`src/rtl/mem_arbiter2_if.sv`:
```
// mem_arbiter2_if: bundles the two master request/response ports and the
// shared memory port served by mem_arbiter2.
//   m0_* / m1_* : req, lock, we, addr, dataW from each master; gnt, rvalid,
//                 dataR back to each master.
//   addr, dataW, en, we : request side of the shared memory port.
//   dataR               : memory read data, valid one cycle after a read.
// Modports:
//   slave  - the arbiter's view.
//   master - the masters plus the memory model (the arbiter's environment).
interface mem_arbiter2_if #(
  parameter int ADDR_W = 16,
  parameter int DATA_W = 32
);
  logic              m0_req;
  logic              m0_lock;
  logic              m0_we;
  logic [ADDR_W-1:0] m0_addr;
  logic [DATA_W-1:0] m0_dataW;
  logic              m0_gnt;
  logic              m0_rvalid;
  logic [DATA_W-1:0] m0_dataR;

  logic              m1_req;
  logic              m1_lock;
  logic              m1_we;
  logic [ADDR_W-1:0] m1_addr;
  logic [DATA_W-1:0] m1_dataW;
  logic              m1_gnt;
  logic              m1_rvalid;
  logic [DATA_W-1:0] m1_dataR;

  logic [ADDR_W-1:0] addr;
  logic [DATA_W-1:0] dataR;
  logic [DATA_W-1:0] dataW;
  logic              en;
  logic              we;

  modport slave (
    input  m0_req, m0_lock, m0_we, m0_addr, m0_dataW,
    output m0_gnt, m0_rvalid, m0_dataR,
    input  m1_req, m1_lock, m1_we, m1_addr, m1_dataW,
    output m1_gnt, m1_rvalid, m1_dataR,
    output addr, dataW, en, we,
    input  dataR
  );

  modport master (
    output m0_req, m0_lock, m0_we, m0_addr, m0_dataW,
    input  m0_gnt, m0_rvalid, m0_dataR,
    output m1_req, m1_lock, m1_we, m1_addr, m1_dataW,
    input  m1_gnt, m1_rvalid, m1_dataR,
    input  addr, dataW, en, we,
    output dataR
  );
endinterface

```
`src/rtl/mem_arbiter2.sv`:
```
// mem_arbiter2: two-master arbiter for one shared single-port memory.
// Round-robin on contention, optional lock so a master can keep the port
// for an uninterrupted burst, and per-master saturating grant counters.
//
// Ports:
//   clk        - clock
//   reset      - asynchronous, active-high reset
//   bus        - mem_arbiter2_if.slave (both master ports + memory port)
//   m0_gnt_cnt - number of cycles master 0 was granted (saturating)
//   m1_gnt_cnt - number of cycles master 1 was granted (saturating)
//
// Grants are combinational from the registered state and the current
// requests; read data returns on the cycle after the grant.
//
// state | meaning
// FREE  | no owner; round-robin between requesters
// OWN0  | master 0 holds the port via lock; only master 0 may be granted
// OWN1  | master 1 holds the port via lock; only master 1 may be granted
module mem_arbiter2 #(
  parameter int ADDR_W = 16,
  parameter int DATA_W = 32,
  parameter int CNT_W  = 16
) (
  input  logic             clk,
  input  logic             reset,
  mem_arbiter2_if.slave    bus,
  output logic [CNT_W-1:0] m0_gnt_cnt,
  output logic [CNT_W-1:0] m1_gnt_cnt
);

  typedef enum logic [1:0] {
    FREE = 2'd0,
    OWN0 = 2'd1,
    OWN1 = 2'd2
  } state_t;

  localparam logic [CNT_W-1:0] CNT_MAX = {CNT_W{1'b1}};

  state_t state, state_nxt;
  logic   last_gnt;      // 0: master 0 was granted last, 1: master 1
  logic   gnt0, gnt1;
  logic   rvalid0, rvalid1;

  always_ff @(posedge clk or posedge reset) begin
    if (reset) begin
      state    <= FREE;
      last_gnt <= 1'b1;
    end else begin
      state <= state_nxt;
      if (gnt0)
        last_gnt <= 1'b0;
      else if (gnt1)
        last_gnt <= 1'b1;
    end
  end

  // Grants are forced low while reset is asserted so the memory port and
  // the masters see an idle bus immediately, not only after the next edge.
  always_comb begin
    gnt0      = 1'b0;
    gnt1      = 1'b0;
    state_nxt = state;
    unique case (state)
      FREE: begin
        if (bus.m0_req && bus.m1_req) begin
          if (last_gnt)
            gnt0 = 1'b1;
          else
            gnt1 = 1'b1;
        end else if (bus.m0_req) begin
          gnt0 = 1'b1;
        end else if (bus.m1_req) begin
          gnt1 = 1'b1;
        end
        // Only the winner's lock counts; the loser's lock waits for its grant.
        if (gnt0 && bus.m0_lock)
          state_nxt = OWN0;
        else if (gnt1 && bus.m1_lock)
          state_nxt = OWN1;
      end
      OWN0: begin
        gnt0 = bus.m0_req;
        // Ownership ends on any cycle with lock low, request or not.
        if (!bus.m0_lock)
          state_nxt = FREE;
      end
      OWN1: begin
        gnt1 = bus.m1_req;
        if (!bus.m1_lock)
          state_nxt = FREE;
      end
      default: state_nxt = FREE;
    endcase
    if (reset) begin
      gnt0 = 1'b0;
      gnt1 = 1'b0;
    end
  end

  assign bus.m0_gnt = gnt0;
  assign bus.m1_gnt = gnt1;

  always_comb begin
    bus.en    = 1'b0;
    bus.we    = 1'b0;
    bus.addr  = '0;
    bus.dataW = '0;
    if (gnt0) begin
      bus.en    = 1'b1;
      bus.we    = bus.m0_we;
      bus.addr  = bus.m0_addr;
      bus.dataW = bus.m0_dataW;
    end else if (gnt1) begin
      bus.en    = 1'b1;
      bus.we    = bus.m1_we;
      bus.addr  = bus.m1_addr;
      bus.dataW = bus.m1_dataW;
    end
  end

  // Read return: memory data is shared, rvalid steers it to the owner.
  always_ff @(posedge clk or posedge reset) begin
    if (reset) begin
      rvalid0 <= 1'b0;
      rvalid1 <= 1'b0;
    end else begin
      rvalid0 <= gnt0 && !bus.m0_we;
      rvalid1 <= gnt1 && !bus.m1_we;
    end
  end

  assign bus.m0_rvalid = rvalid0;
  assign bus.m1_rvalid = rvalid1;
  assign bus.m0_dataR  = bus.dataR;
  assign bus.m1_dataR  = bus.dataR;

  always_ff @(posedge clk or posedge reset) begin
    if (reset) begin
      m0_gnt_cnt <= '0;
      m1_gnt_cnt <= '0;
    end else begin
      if (gnt0 && (m0_gnt_cnt != CNT_MAX))
        m0_gnt_cnt <= m0_gnt_cnt + 1'b1;
      if (gnt1 && (m1_gnt_cnt != CNT_MAX))
        m1_gnt_cnt <= m1_gnt_cnt + 1'b1;
    end
  end

endmodule
```
`src/flat_wrapper.sv`:
```
// flat-port wrapper written by rule: the top's interface ports become plain ports
module mem_arbiter2_flat 
#(
  parameter int ADDR_W = 16,
  parameter int DATA_W = 32,
  parameter int CNT_W  = 16
)
  (clk, reset, m0_gnt_cnt, m1_gnt_cnt, bus_m0_req, bus_m0_lock, bus_m0_we, bus_m0_addr, bus_m0_dataW, bus_m0_gnt, bus_m0_rvalid, bus_m0_dataR, bus_m1_req, bus_m1_lock, bus_m1_we, bus_m1_addr, bus_m1_dataW, bus_m1_gnt, bus_m1_rvalid, bus_m1_dataR, bus_addr, bus_dataW, bus_en, bus_we, bus_dataR);
  mem_arbiter2_if #(.ADDR_W(ADDR_W), .DATA_W(DATA_W)) bus_i ();
  input  logic clk;
  input  logic reset;
  output logic [CNT_W-1:0] m0_gnt_cnt;
  output logic [CNT_W-1:0] m1_gnt_cnt;
  input wire logic [$bits(bus_i.m0_req)-1:0] bus_m0_req;
  input wire logic [$bits(bus_i.m0_lock)-1:0] bus_m0_lock;
  input wire logic [$bits(bus_i.m0_we)-1:0] bus_m0_we;
  input wire logic [$bits(bus_i.m0_addr)-1:0] bus_m0_addr;
  input wire logic [$bits(bus_i.m0_dataW)-1:0] bus_m0_dataW;
  output wire logic [$bits(bus_i.m0_gnt)-1:0] bus_m0_gnt;
  output wire logic [$bits(bus_i.m0_rvalid)-1:0] bus_m0_rvalid;
  output wire logic [$bits(bus_i.m0_dataR)-1:0] bus_m0_dataR;
  input wire logic [$bits(bus_i.m1_req)-1:0] bus_m1_req;
  input wire logic [$bits(bus_i.m1_lock)-1:0] bus_m1_lock;
  input wire logic [$bits(bus_i.m1_we)-1:0] bus_m1_we;
  input wire logic [$bits(bus_i.m1_addr)-1:0] bus_m1_addr;
  input wire logic [$bits(bus_i.m1_dataW)-1:0] bus_m1_dataW;
  output wire logic [$bits(bus_i.m1_gnt)-1:0] bus_m1_gnt;
  output wire logic [$bits(bus_i.m1_rvalid)-1:0] bus_m1_rvalid;
  output wire logic [$bits(bus_i.m1_dataR)-1:0] bus_m1_dataR;
  output wire logic [$bits(bus_i.addr)-1:0] bus_addr;
  output wire logic [$bits(bus_i.dataW)-1:0] bus_dataW;
  output wire logic [$bits(bus_i.en)-1:0] bus_en;
  output wire logic [$bits(bus_i.we)-1:0] bus_we;
  input wire logic [$bits(bus_i.dataR)-1:0] bus_dataR;
  assign bus_i.m0_req = bus_m0_req;
  assign bus_i.m0_lock = bus_m0_lock;
  assign bus_i.m0_we = bus_m0_we;
  assign bus_i.m0_addr = bus_m0_addr;
  assign bus_i.m0_dataW = bus_m0_dataW;
  assign bus_m0_gnt = bus_i.m0_gnt;
  assign bus_m0_rvalid = bus_i.m0_rvalid;
  assign bus_m0_dataR = bus_i.m0_dataR;
  assign bus_i.m1_req = bus_m1_req;
  assign bus_i.m1_lock = bus_m1_lock;
  assign bus_i.m1_we = bus_m1_we;
  assign bus_i.m1_addr = bus_m1_addr;
  assign bus_i.m1_dataW = bus_m1_dataW;
  assign bus_m1_gnt = bus_i.m1_gnt;
  assign bus_m1_rvalid = bus_i.m1_rvalid;
  assign bus_m1_dataR = bus_i.m1_dataR;
  assign bus_addr = bus_i.addr;
  assign bus_dataW = bus_i.dataW;
  assign bus_en = bus_i.en;
  assign bus_we = bus_i.we;
  assign bus_i.dataR = bus_dataR;
  mem_arbiter2 #(.ADDR_W(ADDR_W), .DATA_W(DATA_W), .CNT_W(CNT_W)) u_core (.clk(clk), .reset(reset), .bus(bus_i), .m0_gnt_cnt(m0_gnt_cnt), .m1_gnt_cnt(m1_gnt_cnt));
endmodule
```
`config.mk`:
```
export PLATFORM = asap7
export DESIGN_NAME = mem_arbiter2_flat
export DESIGN_NICKNAME = d
export VERILOG_FILES = /design/src/rtl/mem_arbiter2_if.sv /design/src/rtl/mem_arbiter2.sv /design/src/flat_wrapper.sv
export SDC_FILE = /design/constraint.sdc
export NUM_CORES = 1
export LEC_CHECK = 0
export BUFFER_PORTS_ARGS = -buffer_cell BUFx2_ASAP7_75t_R
export CORE_AREA = 1 1 11.7 11.9
export CORNER = TC
export DETAILED_ROUTE_END_ITERATION = 12
export DIE_AREA = 0 0 12.7 12.9
export PLACE_DENSITY = 0.83
export SETUP_SLACK_MARGIN = 2.0
export SLEW_MARGIN = 20
export SYNTH_ARGS = -nofsm -noshare
export SYNTH_HDL_FRONTEND = slang
export SYNTH_SLANG_ARGS = --single-unit
```
`constraint.sdc`:
```
# times in ps, capacitances in fF
create_clock -name clk -period 280 [get_ports clk]
set_input_delay 14 -clock clk [delete_from_list [all_inputs] [get_ports clk]]
set_output_delay 14 -clock clk [all_outputs]
set_load 1 [all_outputs]
```
`asap7_excerpts/config.mk`:
```
# Some lines of asap7/config.mk
# A value set with ?= is a default, which the design's own settings replace.
export DONT_USE_CELLS          = *x1p*_ASAP7* *xp*_ASAP7*
export DONT_USE_CELLS          += SDF* ICG*
export IO_PLACER_H             ?= M4
export IO_PLACER_V             ?= M5
export PLACE_DENSITY ?= 0.60
export MIN_ROUTING_LAYER       ?= M2
export MIN_CLK_ROUTING_LAYER   ?= M4
export MAX_ROUTING_LAYER       ?= M7
```
`asap7_excerpts/tech.lef`:
```
# Some lines of asap7/lef/asap7_tech_1x_201209.lef
LAYER M1
  TYPE ROUTING ;
  DIRECTION VERTICAL ;
  PITCH 0.036 ;
  WIDTH 0.018 ;
END M1
LAYER M2
  TYPE ROUTING ;
  DIRECTION HORIZONTAL ;
  WIDTH 0.018 ;
  PITCH 0.045 0.036 ;
END M2
LAYER M3
  TYPE ROUTING ;
  DIRECTION VERTICAL ;
  PITCH 0.036 ;
  WIDTH 0.018 ;
END M3
LAYER M4
  TYPE ROUTING ;
  DIRECTION HORIZONTAL ;
  PITCH 0.048 ;
  WIDTH 0.024 ;
END M4
LAYER M5
  TYPE ROUTING ;
  DIRECTION VERTICAL ;
  PITCH 0.048 ;
  WIDTH 0.024 ;
END M5
LAYER M6
  TYPE ROUTING ;
  DIRECTION HORIZONTAL ;
  PITCH 0.064 ;
  WIDTH 0.032 ;
END M6
LAYER M7
  TYPE ROUTING ;
  DIRECTION VERTICAL ;
  PITCH 0.064 ;
  WIDTH 0.032 ;
  TYPE ROUTING ;
  DIRECTION VERTICAL ;
END M7
# Some lines of asap7/lef/asap7sc7p5t_28_R_1x_220121a.lef
SITE asap7sc7p5t
  CLASS CORE ;
  SIZE 0.054 BY 0.270 ;
END asap7sc7p5t
```
`asap7_excerpts/setRC.tcl`:
```
# Some lines of asap7/setRC.tcl
# Resistance in kohm and capacitance in fF, per um of wire. Final timing uses extracted values instead.
set_layer_rc -layer M2 -resistance 4.62311E-02 -capacitance 1.84542E-01
set_layer_rc -layer M3 -resistance 3.63251E-02 -capacitance 1.53955E-01
set_layer_rc -layer M4 -resistance 2.03083E-02 -capacitance 1.89434E-01
set_layer_rc -layer M5 -resistance 1.93005E-02 -capacitance 1.71593E-01
set_layer_rc -layer M6 -resistance 1.18619E-02 -capacitance 1.76146E-01
set_layer_rc -layer M7 -resistance 1.25311E-02 -capacitance 1.47030E-01
set_wire_rc -signal -resistance 3.23151E-02 -capacitance 1.73323E-01
set_wire_rc -clock -resistance 5.13971E-02 -capacitance 1.44549E-01
```
`asap7_excerpts/cells.lib`:
```
/* An excerpt, not the whole library; the values are those that the flow read. Cells: for some kinds
   of gate, the type with the most total area after synthesis (run 1). It also covers part of the
   worst setup path after synthesis (run 1). Some of that path's arcs have their delay table, with
   only the index points near the path's slews and loads. Where several tables fit an arc's edges,
   the slowest sets its delay; tables that set no delay on this path are left out. Units and nominal
   conditions, the same in each file, are given once. Everything else is left out. */
/* asap7/lib/NLDM/asap7sc7p5t_AO_RVT_TT_nldm_211120.lib.gz */
library (asap7sc7p5t_AO_RVT_TT_nldm_211120) {
  delay_model : table_lookup;
  capacitive_load_unit (1,ff);
  leakage_power_unit : "1pW";
  time_unit : "1ps";
  voltage_unit : "1V";
  nom_temperature : 25;
  nom_voltage : 0.7;
  operating_conditions (PVT_0P7V_25C) {
    process : 1;
    temperature : 25;
    voltage : 0.7;
  }
  cell (AO22x1_ASAP7_75t_R) {
    area : 0.13122;
    leakage_power () {
      value : 109.675;
    }
    pin (Y) {
      direction : output;
      function : "(A1 * A2) + (B1 * B2)";
      max_capacitance : 46.08;
    }
    pin (A1) {
      direction : input;
      capacitance : 0.373286;
      rise_capacitance : 0.373286;
      fall_capacitance : 0.372736;
    }
    pin (A2) {
      direction : input;
      capacitance : 0.408576;
      rise_capacitance : 0.404259;
      fall_capacitance : 0.408576;
    }
    pin (B1) {
      direction : input;
      capacitance : 0.396932;
      rise_capacitance : 0.396932;
      fall_capacitance : 0.391589;
    }
    pin (B2) {
      direction : input;
      capacitance : 0.423442;
      rise_capacitance : 0.423442;
      fall_capacitance : 0.423239;
    }
  }
}
/* asap7/lib/NLDM/asap7sc7p5t_INVBUF_RVT_TT_nldm_220122.lib.gz */
library (asap7sc7p5t_INVBUF_RVT_TT_nldm_211120) {
  lu_table_template (delay_template_7x7_x1) {
    variable_1 : input_net_transition;
    variable_2 : total_output_net_capacitance;
  }
  cell (BUFx2_ASAP7_75t_R) {
    area : 0.0729;
    leakage_power () {
      value : 136.426;
    }
    pin (Y) {
      direction : output;
      function : "A";
      max_capacitance : 92.16;
    }
    pin (A) {
      direction : input;
      capacitance : 0.534279;
      rise_capacitance : 0.534279;
      fall_capacitance : 0.53423;
    }
  }
  cell (BUFx6f_ASAP7_75t_R) {
    area : 0.1458;
    pin (Y) {
      direction : output;
      function : "A";
      max_capacitance : 184.32;
      timing () {
        related_pin : "A";
        timing_sense : positive_unate;
        timing_type : combinational;
        cell_fall (delay_template_7x7_x1) {
          index_1 ("5, 10, 20");
          index_2 ("2.88, 5.76, 11.52");
          values ( \
            "15.8558, 18.1043, 21.8641", \
            "17.6858, 19.9362, 23.7036", \
            "21.2604, 23.4789, 27.2467" \
          );
        }
      }
    }
    pin (A) {
      direction : input;
      capacitance : 1.20287;
      rise_capacitance : 1.20169;
      fall_capacitance : 1.20287;
    }
  }
}
/* asap7/lib/NLDM/asap7sc7p5t_SEQ_RVT_TT_nldm_220123.lib */
library (asap7sc7p5t_SEQ_RVT_TT_nldm_220123) {
  lu_table_template (delay_template_7x7) {
    variable_1 : input_net_transition;
    variable_2 : total_output_net_capacitance;
  }
  cell (DFFASRHQNx1_ASAP7_75t_R) {
    area : 0.37908;
    leakage_power () {
      value : 288.555;
    }
    pin (QN) {
      direction : output;
      function : "IQN";
      max_capacitance : 46.08;
      timing () {
        related_pin : "CLK";
        timing_sense : non_unate;
        timing_type : rising_edge;
        cell_fall (delay_template_7x7) {
          index_1 ("5, 10");
          index_2 ("2.88, 5.76");
          values ( \
            "67.2161, 80.6453", \
            "68.9454, 82.3745" \
          );
        }
      }
    }
    pin (CLK) {
      direction : input;
      capacitance : 0.462899;
      rise_capacitance : 0.462899;
      fall_capacitance : 0.461096;
    }
    pin (D) {
      direction : input;
      capacitance : 0.561679;
      rise_capacitance : 0.561679;
      fall_capacitance : 0.558755;
    }
    pin (RESETN) {
      direction : input;
      capacitance : 0.73979;
      rise_capacitance : 0.73979;
      fall_capacitance : 0.737324;
    }
    pin (SETN) {
      direction : input;
      capacitance : 1.07945;
      rise_capacitance : 1.07724;
      fall_capacitance : 1.07945;
    }
    ff (IQN,IQNN) {
      clear : "!SETN";
      clocked_on : "CLK";
      next_state : "!D";
      preset : "!RESETN";
    }
  }
}
/* asap7/lib/NLDM/asap7sc7p5t_SIMPLE_RVT_TT_nldm_211120.lib.gz */
library (asap7sc7p5t_SIMPLE_RVT_TT_nldm_211120) {
  lu_table_template (delay_template_7x7_x1) {
    variable_1 : input_net_transition;
    variable_2 : total_output_net_capacitance;
  }
  cell (OR5x1_ASAP7_75t_R) {
    area : 0.11664;
    pin (Y) {
      direction : output;
      function : "(A) + (B) + (C) + (D) + (E)";
      max_capacitance : 46.08;
      timing () {
        related_pin : "E";
        timing_sense : positive_unate;
        timing_type : combinational;
        cell_fall (delay_template_7x7_x1) {
          index_1 ("10, 20, 40, 80");
          index_2 ("0.72, 1.44, 2.88");
          values ( \
            "46.5301, 51.051, 58.3369", \
            "48.4148, 52.9409, 60.2208", \
            "51.6454, 56.1852, 63.4548", \
            "56.4926, 61.1164, 68.4875" \
          );
        }
      }
    }
    pin (A) {
      direction : input;
      capacitance : 0.516661;
      rise_capacitance : 0.516661;
      fall_capacitance : 0.515297;
    }
    pin (B) {
      direction : input;
      capacitance : 0.469667;
      rise_capacitance : 0.458156;
      fall_capacitance : 0.469667;
    }
    pin (C) {
      direction : input;
      capacitance : 0.468006;
      rise_capacitance : 0.456165;
      fall_capacitance : 0.468006;
    }
    pin (D) {
      direction : input;
      capacitance : 0.468636;
      rise_capacitance : 0.457041;
      fall_capacitance : 0.468636;
    }
    pin (E) {
      direction : input;
      capacitance : 0.505944;
      rise_capacitance : 0.493509;
      fall_capacitance : 0.505944;
    }
  }
  cell (XNOR2x1_ASAP7_75t_R) {
    area : 0.17496;
    pin (Y) {
      direction : output;
      function : "(A * B) + (!A * !B)";
      max_capacitance : 46.08;
      timing () {
        related_pin : "B";
        timing_sense : negative_unate;
        timing_type : combinational;
        when : "!A";
        cell_rise (delay_template_7x7_x1) {
          index_1 ("20, 40, 80");
          index_2 ("0.72, 1.44, 2.88");
          values ( \
            "13.9732, 17.0987, 22.7931", \
            "17.5456, 21.2578, 27.8276", \
            "22.6463, 27.2954, 35.4204" \
          );
        }
      }
    }
    pin (A) {
      direction : input;
      capacitance : 1.51956;
      rise_capacitance : 1.48636;
      fall_capacitance : 1.51956;
    }
    pin (B) {
      direction : input;
      capacitance : 1.51635;
      rise_capacitance : 1.50544;
      fall_capacitance : 1.51635;
    }
  }
}
```
---- The excerpt's cells in the synthesized netlist (run 1) ----
cells by type
  library cell                   count  total area (um2)
  DFFASRHQNx1                    37     14.026
  AO22x1                         49     6.430
  BUFx2                          78     5.686
  OR5x1                          10     1.166
  XNOR2x1                        5      0.875
  BUFx6f                         1      0.146
  types not in the excerpt (25)  141    13.064
  all cells                      321    41.393

---- Worst setup path after synthesis (run 1), arc by arc ----
OpenSTA, ideal clock, no wires.
launch
  kind .................................... register -> register
  launch clock arrival .................... 0.0 ps
arc by arc
  library cell  pins       edge in and out  slew at the input (ps)  load capacitance (fF)  cell delay (ps)
  DFFASRHQNx1   CLK -> QN  rise -> fall     0.0                     3.67                   69.2
  OR5x1         E -> Y     fall -> fall     43.2                    2.12                   60.0
  OR4x1         B -> Y     fall -> fall     26.5                    1.20                   41.8
  BUFx6f        A -> Y     fall -> fall     17.6                    5.21                   22.2
  OR5x1         E -> Y     fall -> fall     10.7                    1.52                   51.6
  XNOR2x1       B -> Y     fall -> rise     22.2                    0.56                   13.7
at the end point
  arrival ................................. 258.4 ps
  data required time ...................... 254.5 ps
  slack ................................... -3.9 ps

==> results of run 1 <==
==> registers in the layout (all words and copies together) (netlist names) <==
signal	cells
u_core.m0_gnt_cnt	16
u_core.m1_gnt_cnt	16
u_core.state	2
u_core.bus.m0_rvalid	1
u_core.bus.m1_rvalid	1
u_core.last_gnt	1
==> kinds of logic (layout without fill, tap and decap cells) <==
kind of cell | count (synthesis) | count (layout) | synth area share
other | 1 | 37 | 0.00106
and+or+nand+nor | 65 | 65 | 0.162
xor gates and xnor gates | 21 | 21 | 0.0831
AOI/OAI and AO/OA | 74 | 74 | 0.226
DFF | 37 | 37 | 0.339
buffers and inverters | 123 | 288 | 0.189
==> where the power goes <==
group / total (mW) / switching, mW / internal (mW)
clock: 0.120 / 0.0558 / 0.0638
combinational: 0.359 / 0.157 / 0.202
sequential: 0.217 / 0.0331 / 0.184
total: 0.695 / 0.246 / 0.449
==> metal layers <==
| metal | up-vias | routed length (µm) |
|---|---|---|
| M7 | - | 0 |
| M6 | 4 | 11 |
| M5 | 28 | 109 |
| M4 | 177 | 192 |
| M3 | 368 | 591 |
| M2 | 2030 | 441 |
| M1 | 1412 | - |
==> cells in the mapped netlist, drive strengths merged <==
cell       number
AO211           1
BUF            80
AND2            4
DFFASRHQN      37
OA211           2
OR5            10
OR3            12
NOR2            7
NOR3            3
TIEHI           1
OR4            16
AO21            5
XNOR2          21
OAI21           3
AND5            3
OA21            6
AO22           49
INV            43
NAND2           5
AND4            1
AND3            3
AOI21           5
AOI211          2
AOI22           1
OR2             1
==> layout make-up <==
type / instances / area, µm²
fillers: 561 / 53.9
clock inverters: 1 / 0.0875
inverters: 43 / 1.95
flip-flops and latches: 37 / 14.0
repair inverters: 1 / 0.0729
repair buffers: 236 / 19.4
clock buffers: 7 / 0.919
multi-input cells: 160 / 20.5
well taps: 80 / 2.33
tie cells: 37 / 1.62
==> stage by stage <==
step	setup WS, ps	TNS (ps)
floorplan	2.57	0
global placement	14.3	0
detailed placement	6.22	0
CTS	-24.0	-1056
global route	-31.7	-1501
finish	-23.8	-1026
==> worst reg2reg max path: cells and delay by family, from the launching register on <==
kind / cells / stage delay, ps
xor+xnor: 1 / 37
buf+inv: 2 / 44
flops: 1 / 72
simple gates: 3 / 118
==> what timing repair did <==
item | 4_1_cts | 5_1_grt
setup buffers | 4 | 2
cloned | 3 | 5
hold buffers | 9 | 0
setup endpoints to repair | 52 | 54
resized for setup | 52 | 80
pin swaps | 7 | 44
endpoints found under the hold margin | 4 | 0
==> worst max path at each step <==
| stage | startpoint | endpoint | slack [ps] | cells past startpoint |
|---|---|---|---|---|
| 2_1_floorplan | u_core.m0_gnt_cnt[0] | u_core.m0_gnt_cnt[11] | 3 | 5 |
| 3_3_place_gp | u_core.m0_gnt_cnt[2] | u_core.m0_gnt_cnt[10] | 14 | 4 |
| 3_5_place_dp | u_core.m0_gnt_cnt[2] | u_core.m0_gnt_cnt[11] | 6 | 4 |
| 4_1_cts | u_core.last_gnt | bus_dataW[30] | -24 | 6 |
| 5_1_grt | u_core.last_gnt | bus_dataW[21] | -32 | 6 |
| 6_report | u_core.last_gnt | bus_dataW[13] | -24 | 6 |
==> results by group, run 1 <==
Setup path
  • Reg-to-reg critical path startpoint: u_core.last_gnt
  • Crit path launch type: flip-flop
  • Reg2Reg Setup Slack: about 4.3 ps
  • Critical path's slowest cell: DFFASRHQNx1
  • Crit-path max cell delay: 72 ps
  • WP buf/inv: 3
  • Crit-path max FO: 8
  • Worst R2R End: u_core.m0_gnt_cnt[14]
  • Reg2Reg Depth: 6
  • Worst EP required: about 270 ps
  • Critical path arrival: 290 ps
  • Largest delay contributor family on the critical path: simple AND/OR/NAND/NOR gates
  • Crit. End Element: output port
  • Worst setup path category: reg -> out
  • Sequence of cells on the critical path: AND3x1, OR3x2, INVx3, BUFx6f, AO22x2, BUFx3

Place
  • Port Buf Inserts: around 190
  • DP HPWL: about 1 mm
  • Placed cells: around 570
  • Dpl cell area: 55.5 µm²
  • Placer Congestion: about 0.54

Global routing
  • M3 GRT Util: 0.178
  • M2 Track Usage GR: 0.184
  • Overflow after GRT: 0
  • Vias in the first global route: roughly 4.0k
  • Gr usage total: 0.0914
  • Global-route layer with the greatest usage: M2
  • Largest net degree at the start of global routing: 38
  • Grt M4 use: 0.0486
  • First-pass GRT wire length: between 1.5 and 2 mm

Finish
  • Post-route cell area: about 61 µm²
  • Area grow syn2layout: 47.2%
  • Most frequent cells in the layout: BUFx2 (148), BUFx3 (74), AO22x2 (45)
  • Layout cell share with drive strength beyond 1: 0.630
  • Layout Nets: roughly 660
  • Non-Filler Instances: 602
  • Most common cell after layout, fill and taps aside: BUFx2
  • Fin util: 0.530
  • Antenna cells: 0

Timing
  • Final hold vios: 0
  • Relative slew slack: 0.656
  • RSZ-0062 raised after global routing: yes
  • Max-slew violations: 0
  • Tcrit/Tclk final: 1.09
  • Worst hold margin: roughly 6.3 ps
  • Minimum clock period: 304 ps
  • Final setup viols: between 50 and 60
  • Clock Skews: 3.74 ps
  • Fin worst setup slack: -23.8 ps
  • FMAX: between 3000 and 4000 MHz
  • Worst Max-Slew Pin Slew: 110 ps

Logic synthesis
  • Avg Inst Size Synth: between 0.1 and 0.15 µm²
  • Post-synth top area cell: DFFASRHQNx1
  • Post-Syn Instances: approximately 320
  • Syn. warnings: 1
  • Distinct cells, synth: 31
  • Synthesized area: a little over 40 µm²
  • Dominant cells by area after synthesis: DFFASRHQNx1 (34%), AO22x1 (16%), BUFx2 (14%)
  • Sequential fraction of the synthesis area: 0.339
  • Area share of the leading cell type in the synthesized netlist: 0.339
  • Synthesis-stage register bit count: 37

Clock network
  • Clock Pin Slew Worst Setup and Hold Paths: about 24 ps
  • Clock Latency Late Sink: 56 ps
  • CTS tree: done
  • Clock Tree Buf Depth: 2
  • Root Driver: BUFx4
  • Clock sinks: 37
  • Total CTS buffers: 5
  • # H-tree levels: 2

Status
  • Status: complete, but fails checks
  • Violated checks: setup timing

Routing
  • Detailed Route WL: roughly 1.3 mm
  • DRC Markers: 0
  • DR vias/cell: 6.68
  • Via count: around 4k
  • Final ANT Viol Nets: 0
  • Wire per inst: 2.24 µm
  • TritonRoute pass-1 iters: 3
  • Initial DRC count: 60

Power and ir drop
  • Peak VDD IR: about 5.2 mV
  • Overall power: around 700 µW
  • Leak Pwr: between 50 and 60 nW
  • Pwr/cell area: about 11000 nW/µm²

Hold path
  • HP Class: in -> reg
  • Hold wc startpoint: bus_m1_req
  • Hold Crit Endpoint: u_core.state[0]
  • Hold Path Depth: 4

Floorplanning
  • Die H: 12.9 µm
  • Starting Density: 0.360
  • Die footprint: between 150 and 200 µm²
  • Io pins: between 200 and 300
  • Core area: about 110 µm²
  • Die width: ~13 µm
  • Number of core rows: 40

Flow run
  • Max_cap viols: 0
Note: power is estimated with default switching activity, not from simulation.
==> run 2, diff against run 1 <==
HOLD_SLACK_MARGIN = 15.0   (was not set)
PLACE_DENSITY = 0.8   (was 0.83)
==> results by group, run 2 (synthesis results as in run 1) <==
Status
  • Status: complete, but fails checks
  • Violated checks: setup timing

Setup path
  • Worst setup path category: reg -> out
  • Crit. End Element: output port
  • Critical path's slowest cell: DFFASRHQNx1
  • Critical path arrival: around 290 ps
  • Worst EP required: between 200 and 300 ps
  • Sequence of cells on the critical path: AND3x2, OR3x1, INVx3, BUFx6f, AO22x1, BUFx3
  • Crit path launch type: flip-flop
  • Crit-path max cell delay: between 70 and 80 ps
  • Crit-path max FO: 7

Finish
  • Largest regs: u_core.m0_gnt_cnt (16), u_core.m1_gnt_cnt (16), u_core.state (2)
  • Non-Filler Instances: between 600 and 700
  • Fillers: about 600
  • Antenna cells: 0
  • Layout Nets: approximately 670
  • Post-route cell area: slightly above 60 µm²
  • Area grow syn2layout: 48.3%
  • Most frequent cells in the layout: BUFx2 (152), BUFx3 (80), AO22x2 (44)
  • Layout cell share with drive strength beyond 1: 0.636
  • Most common cell after layout, fill and taps aside: BUFx2

Routing
  • TritonRoute pass-1 iters: 3
  • Via count: about 4k
  • Initial DRC count: 79
  • DR vias/cell: ~6.6
  • Wire per inst: between 2 and 2.5 µm
  • Final ANT Viol Nets: 0
  • Detailed Route WL: 1.32 mm
  • DRC Markers: 0

Hold path
  • HP Class: in -> reg

Timing
  • Max-slew violations: 0
  • Fin worst setup slack: -24.4 ps
  • Final setup viols: 51
  • Minimum clock period: 304 ps
  • Tcrit/Tclk final: 1.09
  • Clock Skews: 4.45 ps
  • Worst hold margin: approximately 18 ps
  • Relative slew slack: 0.655
  • Worst Max-Slew Pin Slew: ~110 ps
  • FMAX: about 3300 MHz
  • RSZ-0062 raised after global routing: yes
  • Final hold vios: 0

Power and ir drop
  • Pint: between 400 and 500 µW
  • P_sw: 251 µW
  • Combinational power share: 0.523
  • Sw frac: 0.363
  • Overall power: 691 µW
  • Peak VDD IR: between 5 and 6 mV
  • Leak Pwr: 55.0 nW
  • Clock power share: 0.160
  • Pwr/cell area: around 11000 nW/µm²
  • Share of total power in sequential cells: 0.317

Clock network
  • CTS tree: done
  • Clock Pin Slew Worst Setup and Hold Paths: approximately 24 ps
  • Clock Tree Buf Depth: 2
  • # H-tree levels: 2
  • Total CTS buffers: 5
  • Clock Latency Late Sink: 58 ps
  • Clock sinks: 37
  • Root Driver: BUFx4

Global routing
  • Gr usage total: 0.0925
  • Largest net degree at the start of global routing: 38
  • Overflow after GRT: 0
  • First-pass GRT wire length: about 2.0 mm
  • Vias in the first global route: 3893

Floorplanning
  • Die width: 12.7 µm
  • Die footprint: around 160 µm²
  • Die H: approximately 13 µm
  • Starting Density: 0.360
  • Io pins: 286
  • Number of core rows: 40
  • Core area: between 100 and 150 µm²

Place
  • Port Buf Inserts: ~190
  • DP HPWL: 1.00 mm
  • Placed cells: about 570
  • Placer Congestion: roughly 0.55
  • DP Worst Slack: approximately 10 ps
  • Dpl cell area: between 50 and 60 µm²

Flow run
  • Max_cap viols: 0
[run 2: critical path: cells and delay by family (launching register included)]
family	cells	cell delay [ps]
simple gates	2	66
compound gates	1	24
buf+inv	3	70
flops	1	71
[run 2: worst paths after layout]
kind                                        from                     to  slack (ps)  depth (start not counted)
hold reg to reg            u_core.m1_gnt_cnt[15]  u_core.m1_gnt_cnt[15]          59                          1
max in group asynchronous                  reset        u_core.last_gnt         197                          4
hold / removal                         bus_m0_we   u_core.bus.m0_rvalid          18                          5
setup / recovery                 u_core.state[0]           bus_addr[12]         -24                          6
setup reg to reg                 u_core.state[0]   u_core.m0_gnt_cnt[0]           3                          7
min in group asynchronous                  reset   u_core.m0_gnt_cnt[2]          24                          4
[run 2: layer usage]
layer  vias to the layer above  wire length, µm  track usage
M1                        1428                -            -
M2                        1994              447        0.205
M3                         370              543        0.164
M4                         174              178       0.0435
M5                          28              131       0.0401
M6                           6               13       0.0106
M7                           -                0            0
[run 2: per-stage QoR]
step,TNS (ps),utilization
after floorplan,0,-
after global placement,0,0.482
after detailed placement,0,0.482
after CTS,-1048,0.522
after global routing,-1642,0.534
final,-1112,0.534
[run 2: layout make-up]
| class | count | area [µm²] | area share |
|---|---|---|---|
| Multi-Input combinational cell | 160 | 20.5 | 0.333 |
| Timing Repair Buffer | 245 | 20.1 | 0.327 |
| Sequential cell | 37 | 14.0 | 0.228 |
| Tap cell | 80 | 2.33 | 0.0380 |
| Inverter | 43 | 1.94 | 0.0316 |
| Tie cell | 37 | 1.62 | 0.0264 |
| Clock buffer | 6 | 0.714 | 0.0116 |
| Clock inverter | 2 | 0.204 | 0.00332 |
[run 2: timing repair]
| action | in CTS | in global routing |
|---|---|---|
| pin swaps | 29 | 27 |
| setup endpoints to repair | 52 | 57 |
| hold buffers | 13 | 1 |
| gates cloned | 5 | 0 |
| setup buffers | 9 | 6 |
| gates resized for setup | 97 | 29 |
| hold endpoints to repair | 41 | 1 |
[run 2: power groups by stage]
stage	clock network (mW)	registers, mW	logic, mW
CTS	0.111	0.219	0.352
detailed placement	0	0.224	0.319
global placement	0	0.222	0.315
global route	0.116	0.222	0.379
floorplan	0	0.231	0.183
finish	0.111	0.219	0.361
==> run 3, diff against run 2 <==
CELL_PAD_IN_SITES_DETAIL_PLACEMENT = 0   (was not set)
CELL_PAD_IN_SITES_GLOBAL_PLACEMENT = 2   (was not set)
CORE_AREA = 1 1 15.9 16.1   (was 1 1 11.7 11.9)
DIE_AREA = 0 0 16.9 17.1   (was 0 0 12.7 12.9)
PLACE_DENSITY = 0.78   (was 0.8)
==> results by group, run 3 (synthesis results as in run 1) <==
Hold path
  • HP Class: in -> reg

Status
  • Violated checks: setup timing
  • Status: complete, but fails checks

Timing
  • Max-slew violations: 0
  • RSZ-0062 raised after global routing: yes
  • Worst Max-Slew Pin Slew: about 110 ps
  • Tcrit/Tclk final: 1.09
  • Minimum clock period: approximately 310 ps
  • Relative slew slack: 0.644
  • Fin worst setup slack: -25.6 ps
  • FMAX: between 3000 and 4000 MHz
  • Clock Skews: between 3 and 4 ps
  • Final setup viols: between 50 and 60
  • Final hold vios: 0
  • Fin Setup TNS: -1060 ps

Setup path
  • Crit-path max cell delay: between 60 and 70 ps
  • Sequence of cells on the critical path: AND3x1, OR3x1, INVx3, BUFx12f, AO22x1, BUFx2
  • Critical path's slowest cell: DFFASRHQNx1
  • Critical path arrival: 292 ps
  • Crit path launch type: flip-flop
  • Worst setup path category: reg -> out
  • Crit-path max FO: 29
  • Worst EP required: roughly 270 ps
  • Crit. End Element: output port

Routing
  • Wire per inst: 2.22 µm
  • M4 Wirelength: 158 µm
  • Detailed Route WL: 1.42 mm
  • Initial DRC count: 80
  • DR vias/cell: ~6.3
  • DRC Markers: 0
  • M2 Wirelength: roughly 490 µm
  • Final ANT Viol Nets: 0
  • Via count: roughly 4k
  • TritonRoute pass-1 iters: 3
  • WL M3: ~640 µm

Clock network
  • Clock Tree Buf Depth: 2
  • CTS tree: done
  • Root Driver: BUFx4
  • Total CTS buffers: 5
  • Clock sinks: 37
  • Clock Latency Late Sink: around 56 ps
  • # H-tree levels: 2
  • Clock Pin Slew Worst Setup and Hold Paths: between 20 and 25 ps

Finish
  • Antenna cells: 0
  • Fillers: 1053
  • Most frequent cells in the layout: BUFx2 (169), BUFx3 (63), INVx1 (40)
  • Fin util: 0.284
  • Area grow syn2layout: 51.3%
  • Layout cell share with drive strength beyond 1: 0.595
  • Largest regs: u_core.m0_gnt_cnt (16), u_core.m1_gnt_cnt (16), u_core.state (2)
  • Most common cell after layout, fill and taps aside: BUFx2
  • Layout Nets: approximately 670

Power and ir drop
  • Peak VDD IR: 3.03 mV
  • Leak Pwr: about 55 nW
  • Pwr/cell area: between 10000 and 15000 nW/µm²
  • Overall power: approximately 700 µW

Place
  • DP Worst Slack: about 10 ps
  • Placer Congestion: about 0.56
  • DP HPWL: between 1 and 1.5 mm
  • Port Buf Inserts: about 190

Floorplanning
  • Die H: 17.1 µm
  • Number of core rows: 55
  • Die width: roughly 17 µm
  • Starting Density: 0.188
  • Die footprint: 289 µm²
  • Core area: 221 µm²
  • Io pins: roughly 290

Global routing
  • Overflow after GRT: 0
  • Vias in the first global route: just under 4k
  • First-pass GRT wire length: between 2 and 2.5 mm
  • Gr usage total: 0.0561
  • Largest net degree at the start of global routing: 38

Flow run
  • Max_cap viols: 0
==> run 3: what timing repair did <==
| action | CTS | global route |
|---|---|---|
| gates cloned | 2 | 4 |
| pin swaps | 12 | 10 |
| hold buffers | 13 | 0 |
| setup buffers | 5 | 7 |
| gates resized for setup | 59 | 45 |
| endpoints found under the hold margin | 41 | 0 |
| setup endpoints to repair | 52 | 54 |
==> run 3: cell type report <==
cell class / instances / area, µm² / area share
clock buffers: 8 / 0.991 / 0.0158
inverters: 43 / 1.98 / 0.0317
multi-input cells: 160 / 20.2 / 0.322
flip-flops and latches: 37 / 14.0 / 0.224
well taps: 110 / 3.21 / 0.0512
tie cells: 37 / 1.62 / 0.0258
repair buffers: 246 / 20.6 / 0.329
==> run 3: stage by stage <==
step           cell area, µm²  hold WS, ps  instances
3_5_place_dp             56.5         28.0        604
2_1_floorplan            43.0         11.1        357
3_3_place_gp             56.5         28.0        604
5_1_grt                  62.6         17.7        641
6_report                 62.6         17.1        641
4_1_cts                  60.3         15.7        632
==> run 3: power by group <==
part	total [mW]	leakage, nW	switching, mW	internal [mW]
Sequential	0.218	6.41	0.0338	0.184
Combinational	0.364	47.7	0.159	0.204
Clock	0.118	1.28	0.0524	0.0656
==> run 3: routing by layer <==
| layer | part of all wire | global-route usage | vias to the layer above |
|---|---|---|---|
| M5 | 0.090 | 0.0310 | 24 |
| M1 | - | - | 1430 |
| M4 | 0.11 | 0.0195 | 209 |
| M2 | 0.34 | 0.115 | 2055 |
| M3 | 0.45 | 0.108 | 301 |
| M6 | 0.0056 | 0.00394 | 0 |
| M7 | 0 | 0 | - |
==> run 3: final timing paths <==
kind / to / start / slack (ps) / cells after the start
worst max-delay path: bus_dataW[22] / u_core.last_gnt / -26 / 6
worst max register to register: u_core.m1_gnt_cnt[1] / u_core.last_gnt / -4 / 8
max in group asynchronous: u_core.last_gnt / reset / 196 / 4
min in group asynchronous: u_core.state[1] / reset / 26 / 4
worst min-delay path: u_core.bus.m0_rvalid / bus_m0_we / 17 / 5
worst min register to register: u_core.m0_gnt_cnt[15] / u_core.m0_gnt_cnt[15] / 59 / 1
==> run 3: worst max-delay path, delay by kind of cell (launching register included) <==
family | cells | cell delay [ps]
DFF | 1 | 68
AOI/OAI and AO/OA | 1 | 27
and+or+nand+nor | 2 | 68
buffers and inverters | 3 | 66
